[src/rtl/serializador_pkg.sv]
// Shared types and sizing helpers for the serializador block.
package serializador_pkg;

  // Default word width in bits.
  localparam int N_DEFAULT = 4;

  // Frame kind currently on the serial line.
  typedef enum logic {
    IDLE_FRAME = 1'b0,
    DATA_FRAME = 1'b1
  } state_t;

  // Bit-counter width for a frame of n bits (at least one bit).
  function automatic int cnt_width(input int n);
    return (n <= 2) ? 1 : $clog2(n);
  endfunction

endpackage

[src/rtl/serializador_fifo.sv]
// Two-entry input FIFO for the serializador (built only with SERIALIZADOR_FIFO_EN).
// Push and pop may occur in the same cycle; push when full and pop when empty are ignored.
module serializador_fifo #(
  parameter int W = 4
) (
  input  logic         clk,
  input  logic         rst_n,
  input  logic         push,
  input  logic [W-1:0] dato,
  input  logic         pop,
  output logic [W-1:0] cabeza,
  output logic         llena,
  output logic         vacia
);

  logic [W-1:0] mem [2];
  logic         wr_ptr;
  logic         rd_ptr;
  logic [1:0]   cuenta;
  logic         do_push;
  logic         do_pop;

  assign llena   = (cuenta == 2'd2);
  assign vacia   = (cuenta == 2'd0);
  assign cabeza  = mem[rd_ptr];
  assign do_push = push && !llena;
  assign do_pop  = pop && !vacia;

  // Storage, pointers and occupancy.
  always_ff @(posedge clk or negedge rst_n) begin
    if (!rst_n) begin
      mem[0] <= '0;
      mem[1] <= '0;
      wr_ptr <= 1'b0;
      rd_ptr <= 1'b0;
      cuenta <= 2'd0;
    end else begin
      if (do_push) begin
        mem[wr_ptr] <= dato;
        wr_ptr      <= ~wr_ptr;
      end
      if (do_pop) begin
        rd_ptr <= ~rd_ptr;
      end
      case ({do_push, do_pop})
        2'b10:   cuenta <= cuenta + 2'd1;
        2'b01:   cuenta <= cuenta - 2'd1;
        default: cuenta <= cuenta;
      endcase
    end
  end

endmodule

[src/rtl/serializador.sv]
// Parallel-to-serial converter emitting a gapless stream of N-bit frames, LSB first.
// Optional 2-entry input FIFO enabled by defining SERIALIZADOR_FIFO_EN.
//
// state      | meaning
// IDLE_FRAME | current frame carries all zeros
// DATA_FRAME | current frame carries an accepted word
module serializador
  import serializador_pkg::*;
#(
  parameter int N = N_DEFAULT
) (
  input  logic         clk,
  input  logic         rst_n,
  input  logic [N-1:0] dato_in,
  input  logic         valido_in,
  output logic         listo_out,
  output logic         salida_serie,
  output logic         inicio_palabra,
  output logic         ocupado,
  output logic [15:0]  palabras_tx
);

  localparam int            CW       = cnt_width(N);
  localparam logic [CW-1:0] CNT_LAST = CW'(N - 1);

  logic [CW-1:0] cnt;
  state_t        state;
  state_t        state_nxt;
  logic [N-1:0]  sreg;
  logic [N-1:0]  sreg_nxt;
  logic          frontera;
  logic          cargar;
  logic [N-1:0]  palabra_sig;

  assign frontera = (cnt == CNT_LAST);

`ifdef SERIALIZADOR_FIFO_EN
  logic         fifo_llena;
  logic         fifo_vacia;
  logic [N-1:0] fifo_cabeza;

  // No bypass: a word pushed at a boundary waits for the next one.
  assign listo_out   = !fifo_llena;
  assign cargar      = frontera && !fifo_vacia;
  assign palabra_sig = fifo_cabeza;

  serializador_fifo #(
    .W (N)
  ) u_fifo (
    .clk    (clk),
    .rst_n  (rst_n),
    .push   (valido_in && listo_out),
    .dato   (dato_in),
    .pop    (cargar),
    .cabeza (fifo_cabeza),
    .llena  (fifo_llena),
    .vacia  (fifo_vacia)
  );
`else
  // Words are only taken on the boundary cycle; anything else is dropped.
  assign listo_out   = frontera;
  assign cargar      = frontera && valido_in;
  assign palabra_sig = dato_in;
`endif

  assign salida_serie   = sreg[0];
  assign inicio_palabra = (cnt == '0);
  assign ocupado        = (state == DATA_FRAME);

  // Next frame selection at the boundary, shifting otherwise.
  always_comb begin
    state_nxt = state;
    sreg_nxt  = sreg >> 1;
    if (frontera) begin
      if (cargar) begin
        state_nxt = DATA_FRAME;
        sreg_nxt  = palabra_sig;
      end else begin
        state_nxt = IDLE_FRAME;
        sreg_nxt  = '0;
      end
    end
  end

  // State register.
  always_ff @(posedge clk or negedge rst_n) begin
    if (!rst_n) begin
      state <= IDLE_FRAME;
    end else begin
      state <= state_nxt;
    end
  end

  // Bit counter, shift register and completed-word counter.
  always_ff @(posedge clk or negedge rst_n) begin
    if (!rst_n) begin
      cnt         <= '0;
      sreg        <= '0;
      palabras_tx <= 16'd0;
    end else begin
      cnt  <= frontera ? '0 : cnt + CW'(1);
      sreg <= sreg_nxt;
      if (frontera && (state == DATA_FRAME)) begin
        palabras_tx <= palabras_tx + 16'd1;
      end
    end
  end

endmodule

[config.mk]
export PLATFORM = ihp-sg13g2
export DESIGN_NAME = serializador
export DESIGN_NICKNAME = d
export VERILOG_FILES = /design/src/rtl/serializador_pkg.sv /design/src/rtl/serializador_fifo.sv /design/src/rtl/serializador.sv
export SDC_FILE = /design/constraint.sdc
export NUM_CORES = 1
export LEC_CHECK = 0
export BUFFER_PORTS_ARGS = -buffer_cell sg13g2_buf_2
export CAP_MARGIN = 20
export CORE_AREA = 22 22 85 88
export DETAILED_ROUTE_END_ITERATION = 10
export DIE_AREA = 0 0 107 110
export GPL_TIMING_DRIVEN = 0
export PLACE_DENSITY = 0.7
export SLEW_MARGIN = 20
export SYNTH_ARGS = -nofsm -noshare
export SYNTH_HDL_FRONTEND = slang
export SYNTH_SLANG_ARGS = --single-unit
[constraint.sdc]
create_clock -name clk -period 1.3 [get_ports clk]
set_input_delay 0.13 -clock clk [delete_from_list [all_inputs] [get_ports clk]]
set_output_delay 0.13 -clock clk [all_outputs]
set_load 0.01 [all_outputs]
==> metrics.md, run 1 <==
| Metric | Value |
|---|---|
| Status | `finished, final reports clean` |
| Well tap count | `0` |
| Sequential group share of total power | `76.2%` |
| Internal power contribution | `1180 uW` |
| Worst-Skew Late Latency | `about 0.20 ns` |
| Number of pins with negative max-slew slack in the final report | `0` |
| Post-CTS Hold Fix Bufs | `0` |
| Average wire per standard cell | `24.9 um` |
| CP Class | `reg2reg` |
| Number of endpoints with negative hold slack in the final report | `0` |
| Count of filler cells inserted in the layout | `230` |
| Final period util | `86.2%` |
| Startpoint type of the worst setup path | `register` |
| Detailed-route via count | `between 600 and 700` |
| Crit path arrival time | `1.21 ns` |
| #FFs+latches synth | `23` |
| Reg-to-reg setup timing slack | `0.18 ns` |
| Diode insertion count for antenna repair | `0` |
| Endpoint class of the critical path | `register` |
| Worst path cell trace | `nand4_1 > nor2_2 > nand4_1 > xnor2_1` |
| Post-cts sizing count | `0` |
| Number of library cell types mapped by synthesis | `14` |
| First-pass GRT wire length | `4230 um` |
| Worst supply voltage drop on vdd | `10.7 mV` |
| End of the worst register-to-register path | `palabras_tx[14]` |
| Critical Path Source | `cnt[0]` |
| Combinational power share | `8.4%` |
| Worst flop-to-flop path startpoint | `cnt[0]` |
| Kind of cell with the highest combined delay on the critical path | `simple AND/OR/NAND/NOR gates` |
| Sum of overflow across all layers after global routing | `0` |
| Worst Reg-to-Reg Cells | `4` |
| Number of setup buffers added after CTS | `0` |
| Clk pin slew, worst setup/hold paths | `0.06 ns` |
| Post-detail-place hpwl | `2250 um` |
| Number of warnings printed during yosys synthesis | `1` |
| Die Y-Extent | `110 um` |
| Worst path max stage delay | `0.26 ns` |
| Portion of total power attributed to the clock network | `15.4%` |
| Leading cell types in the layout, fill and taps excluded | `31 x sg13g2_buf_2, 23 x sg13g2_dfrbpq_1, 14 x sg13g2_xnor2_1` |
| Vias in the first global route | `636` |
| Maximum net fanout on the critical path | `8` |
| Depth of the critical timing path with buffers and inverters included | `4` |
| Port Buffer Count | `26` |
| WL Metal3 | `approximately 1400 um` |
| Global Route Usage Sum | `3.57%` |
| Post-Syn Nets | `85` |
| CTS tree | `done` |
| DRC violations left | `0` |
| Area taken by multi-input logic gates | `approximately 570 um2` |
| Vias per cell | `5.57` |
| Post-route antenna net violation count | `0` |
| First-iteration detailed-routing DRC count | `24` |
| Max stage delay cell, worst path | `sg13g2_dfrbpq_1` |
| Number of H-tree branching levels | `2` |
| # IOs | `27` |
| Portion of the post-synthesis area used by sequential elements | `65.6%` |
| Final-stage net count | `122` |
| Standard-cell row count | `17` |
| Unrepaired setup endpoints after global routing | `no` |
| Wire length the detailed router placed on Metal2 | `1380 um` |
| Endpoint of the most critical setup path | `palabras_tx[14]` |
| Final WL | `between 2000 and 3000 um` |
| Post-Syn Area | `1720 um2` |
| Mean instance size in the synthesized netlist | `about 22 um2` |
| Number of antenna violations at the first check in global routing | `0` |
| Area grow syn2layout | `18.4%` |
| Max-fanout violation count | `0` |
| Combined buffer and inverter count along the critical path | `0` |
| Slew at the pin with the worst max-slew slack | `0.242 ns` |
| Final sum of negative setup slack | `0 ns` |
| Top achievable clock speed | `approximately 0.89 GHz` |
| Switching power | `246 uW` |
| Share of final-layout standard cells stronger than drive strength 1 | `28.9%` |
| Metal4 wire length | `11 um` |
| Gate count after technology mapping | `78` |
| Final Setup Violations | `0` |
| Max-cap violations | `0` |
| Pre-antenna DRT Iters | `4` |
| Pwr dens | `703 nW/um2` |
| Root buffer cell | `sg13g2_buf_2` |
| Maximum number of pins on one net before global-route repair | `9` |
| Num Clock Sinks | `23` |
| Initial standard-cell utilization of the core | `42.5%` |
| Most frequent cell on the critical path | `sg13g2_nand4_1` |
| Rel. slew slack | `around nine tenths` |
| Bufs on Longest Clock Path | `2` |
| Seq. cell area | `about 1100 um2` |
| Hold Crit Class | `in2reg` |
| Crit path time final | `around 1.1 ns` |
| P_leak | `0.135 uW` |
| Commonest non-fill, non-tap cell in the layout | `sg13g2_buf_2` |
| CP required | `1.39 ns` |
| Die X | `107 um` |
| Overall power consumption | `1430 uW` |
| CORE AREA | `4040 um2` |
| Area of the die | `11800 um2` |
| Final GP Congestion | `around 0.52` |
| Clock buffer count from CTS | `5` |
| Switching power share of the total | `roughly 17%` |
| Worst clock skew | `0.00278 ns` |
-- sequential cells by signal, indices dropped and copies added, names as in the netlist --
register	flops
cnt	2
ocupado	1
palabras_tx	16
sreg	4
-- stage by stage --
stage	instances	utilization, %	area, um2	hold slack [ns]	setup slack, ns
after global placement	104	48.3	1950	0.259	0.195
after CTS	114	50.3	2030	0.0759	0.157
after global routing	114	50.3	2030	0.0598	0.0612
after detailed placement	108	49.0	1980	0.260	0.178
final	114	50.3	2030	0.0854	0.179
after floorplan	78	-	1720	0.220	0.299
-- cell families after synthesis --
kind of cell,Yosys count,synth area share [%]
and+or+nand+nor,31,16.4
DFF,23,65.6
xor gates and xnor gates,17,14.4
AOI/OAI and AO/OA,3,1.59
buffers and inverters,3,0.951
muxes,1,1.06
-- metal layers --
layer   part of all wire (%)  global-route usage [%]  vias to the layer above
Metal3                    51                    5.99                        2
Metal5                     0                       0                        -
Metal1                     -                       -                      355
Metal2                    49                    8.54                      278
Metal4                  0.39                       0                        0
-- cell usage after synthesis --
cell,instances,share of area [%]
sg13g2_dfrbpq_1,23,66
sg13g2_xnor2_1,14,12
sg13g2_nand2_1,11,4.7
sg13g2_nand4_1,7,4.4
sg13g2_nand3_1,6,3.2
sg13g2_inv_1,3,0.95
sg13g2_nor2_1,3,1.3
sg13g2_o21ai_1,3,1.6
sg13g2_xor2_1,3,2.5
sg13g2_and2_1,1,0.53
sg13g2_and3_1,1,0.74
sg13g2_mux2_1,1,1.1
sg13g2_nor2_2,1,0.63
sg13g2_nor3_2,1,0.95
-- area by class of cell --
cell class	count	share of cell area, %
Sequential cell	23	55.4
Multi-Input combinational cell	52	28.2
Timing Repair Buffer	30	13.0
Clock buffer	5	2.23
Inverter	3	0.804
Clock inverter	1	0.268
-- power by group through the flow --
stage / registers (uW) / clock network [uW] / logic, uW
floorplan: 1110 / 0 / 33.7
global placement: 1100 / 0 / 120
detailed placement: 1110 / 0 / 126
CTS: 1090 / 227 / 126
global route: 1100 / 251 / 133
finish: 1090 / 220 / 120
-- how the worst min path moves through the flow --
stage | startpoint | end | slack (ns) | cells past startpoint
floorplan | valido_in | sreg[3] | 0.22 | 1
global placement | sreg[2] | sreg[1] | 0.26 | 2
detailed placement | sreg[1] | sreg[0] | 0.26 | 2
CTS | dato_in[3] | sreg[3] | 0.08 | 2
global route | dato_in[3] | sreg[3] | 0.06 | 2
finish | dato_in[3] | sreg[3] | 0.09 | 2
No activity file was read; power rests on OpenSTA's default activity.
==> run 2, diff against run 1 <==
Settings changed: CORE_AREA 22 22 85 88 to not set, CORE_MARGIN set to 22, CORE_UTILIZATION set to 34, DIE_AREA 0 0 107 110 to not set, PLACE_DENSITY 0.7 to not set.
==> metrics.md, run 2 (synthesized netlist as in run 1, its figures left out) <==
| Metric | Value |
|---|---|
| Average wire per standard cell | `~25 um` |
| Die X | `115 um` |
| Crit path arrival time | `1.25 ns` |
| Post-route antenna net violation count | `0` |
| Unrepaired setup endpoints after global routing | `no` |
| Worst slack after detailed placement | `around 0.17 ns` |
| CTS tree | `done` |
| Status | `finished, final reports clean` |
| Regs by FF count | `palabras_tx x16, sreg x4, cnt x2` |
| Final Worst Setup Slack | `0.121 ns` |
| Final sum of negative setup slack | `0 ns` |
| Post-CTS Hold Fix Bufs | `0` |
| Switching power share of the total | `16.5%` |
| P_leak | `0.181 uW` |
| Worst-Skew Late Latency | `0.19 ns` |
| Worst supply voltage drop on vdd | `between 3 and 4 mV` |
| Post-cts sizing count | `0` |
| Area of the die | `13200 um2` |
| Maximum net fanout on the critical path | `6` |
| Number of setup buffers added after CTS | `0` |
| Initial standard-cell utilization of the core | `a little over a third` |
| Endpoint class of the critical path | `register` |
| Switching power | `between 200 and 250 uW` |
| Maximum number of pins on one net before global-route repair | `9` |
| Bufs on Longest Clock Path | `2` |
| Area grow syn2layout | `20.0%` |
| Flip-flop count of the largest register after layout | `16` |
| Pre-antenna DRT Iters | `3` |
| GRT busiest layer | `Metal2` |
| Detailed-route via count | `631` |
| CP required | `approximately 1.4 ns` |
| Standard-cell row count | `18` |
| Number of endpoints with negative hold slack in the final report | `0` |
| Commonest non-fill, non-tap cell in the layout | `sg13g2_buf_2` |
| Startpoint type of the worst setup path | `register` |
| CP Class | `reg2reg` |
| Worst clock skew | `0.00296 ns` |
| Number of antenna violations at the first check in global routing | `0` |
| Final WL | `2810 um` |
| Hold Crit Class | `in2reg` |
| Post-detail-place hpwl | `2240 um` |
| Number of H-tree branching levels | `2` |
| Reg with most FFs | `palabras_tx` |
| Number of pins with negative max-slew slack in the final report | `0` |
| Final period util | `90.7%` |
| Diode insertion count for antenna repair | `0` |
| Vias in the first global route | `between 600 and 700` |
| Clk pin slew, worst setup/hold paths | `0.04 ns` |
| Sum of overflow across all layers after global routing | `0` |
| # IOs | `27` |
| Final-stage net count | `122` |
| Combinational power share | `8.0%` |
| CORE AREA | `slightly below 5000 um2` |
| Final Setup Violations | `0` |
| Leading cell types in the layout, fill and taps excluded | `26 x sg13g2_buf_2, 23 x sg13g2_dfrbpq_1, 14 x sg13g2_xnor2_1` |
| Max-cap violations | `0` |
| Max-fanout violation count | `0` |
| Metal4 global-route usage | `0%` |
| Port Buffer Count | `26` |
| Final cell count without fillers | `114` |
| Sequential group share of total power | `72.9%` |
| Internal power contribution | `1250 uW` |
| Final GP Congestion | `0.528` |
| Pwr dens | `729 nW/um2` |
| Clock buffer count from CTS | `5` |
| Num Clock Sinks | `23` |
| Metal2 track utilization from global routing | `8.03%` |
| Rel. slew slack | `between 80% and 90%` |
| Vias per cell | `5.54` |
| GRT Metal3 Usage | `5.44%` |
| DRC violations left | `0` |
| Portion of total power attributed to the clock network | `19.1%` |
| Global Route Usage Sum | `3.29%` |
| Slew at the pin with the worst max-slew slack | `0.264 ns` |
| Well tap count | `0` |
| Share of final-layout standard cells stronger than drive strength 1 | `roughly 29%` |
| First-iteration detailed-routing DRC count | `23` |
| Cell total after placement | `about 110` |
| First-pass GRT wire length | `4460 um` |
| Die Y-Extent | `between 100 and 150 um` |
| Root buffer cell | `sg13g2_buf_4` |
| Crit path time final | `~1.2 ns` |
| Top achievable clock speed | `0.848 GHz` |
## run 2: cell types whose count changed in the layout (fill, tap and decap cells not counted)
| cell | change |
|---|---|
| sg13g2_buf_4 | +5 |
| sg13g2_buf_2 | -5 |
## run 2: area by class of cell
type,count,area (um2)
fillers,290,2740
flip-flops and latches,23,1130
multi-input cells,52,573
repair buffers,30,265
clock buffers,5,72.6
inverters,3,16.3
clock inverters,1,5.44
## run 2: path summary, 6_finish.rpt
| check | depth (start not counted) | slack, ns | endpoint | from |
|---|---|---|---|---|
| min | 2 | 0.10 | sreg[3] | dato_in[3] |
| max reg2reg | 4 | 0.12 | palabras_tx[11] | cnt[0] |
| min reg2reg | 2 | 0.28 | sreg[1] | sreg[2] |
| max | 4 | 0.12 | palabras_tx[11] | cnt[0] |
| min in group asynchronous | 2 | 0.27 | sreg[3] | rst_n |
| max in group asynchronous | 3 | 0.74 | palabras_tx[6] | rst_n |
## run 2: layer usage
metal | part of all wire [%] | wire length [um]
Metal2 | 55 | 1540
Metal3 | 45 | 1270
Metal4 | 0 | 0
Metal5 | 0 | 0
## run 2: through the flow
| step | utilization [%] | hold WS (ns) | area [um2] | power [uW] |
|---|---|---|---|---|
| finish | 42.9 | 0.103 | 2060 | 1500 |
| detailed placement | 41.3 | 0.266 | 1980 | 1230 |
| global placement | 40.7 | 0.258 | 1950 | 1220 |
| floorplan | - | 0.220 | 1720 | 1150 |
| CTS | 42.9 | 0.0981 | 2060 | 1520 |
| global route | 42.9 | 0.0876 | 2060 | 1560 |
## run 2: power by group through the flow
| stage | sequential [uW] | combinational [uW] | clock [uW] |
|---|---|---|---|
| after floorplan | 1110 | 33.7 | 0 |
| after global placement | 1100 | 121 | 0 |
| after detailed placement | 1110 | 125 | 0 |
| after CTS | 1100 | 126 | 296 |
| after global routing | 1100 | 136 | 319 |
| final | 1090 | 121 | 286 |
## run 2: critical path, cell delays in order (launching register included)
cell and delay (ns):
sg13g2_dfrbpq_1 0.24, sg13g2_nand4_1 0.27, sg13g2_nor3_2 0.21, sg13g2_nand4_1 0.20, sg13g2_xnor2_1 0.13
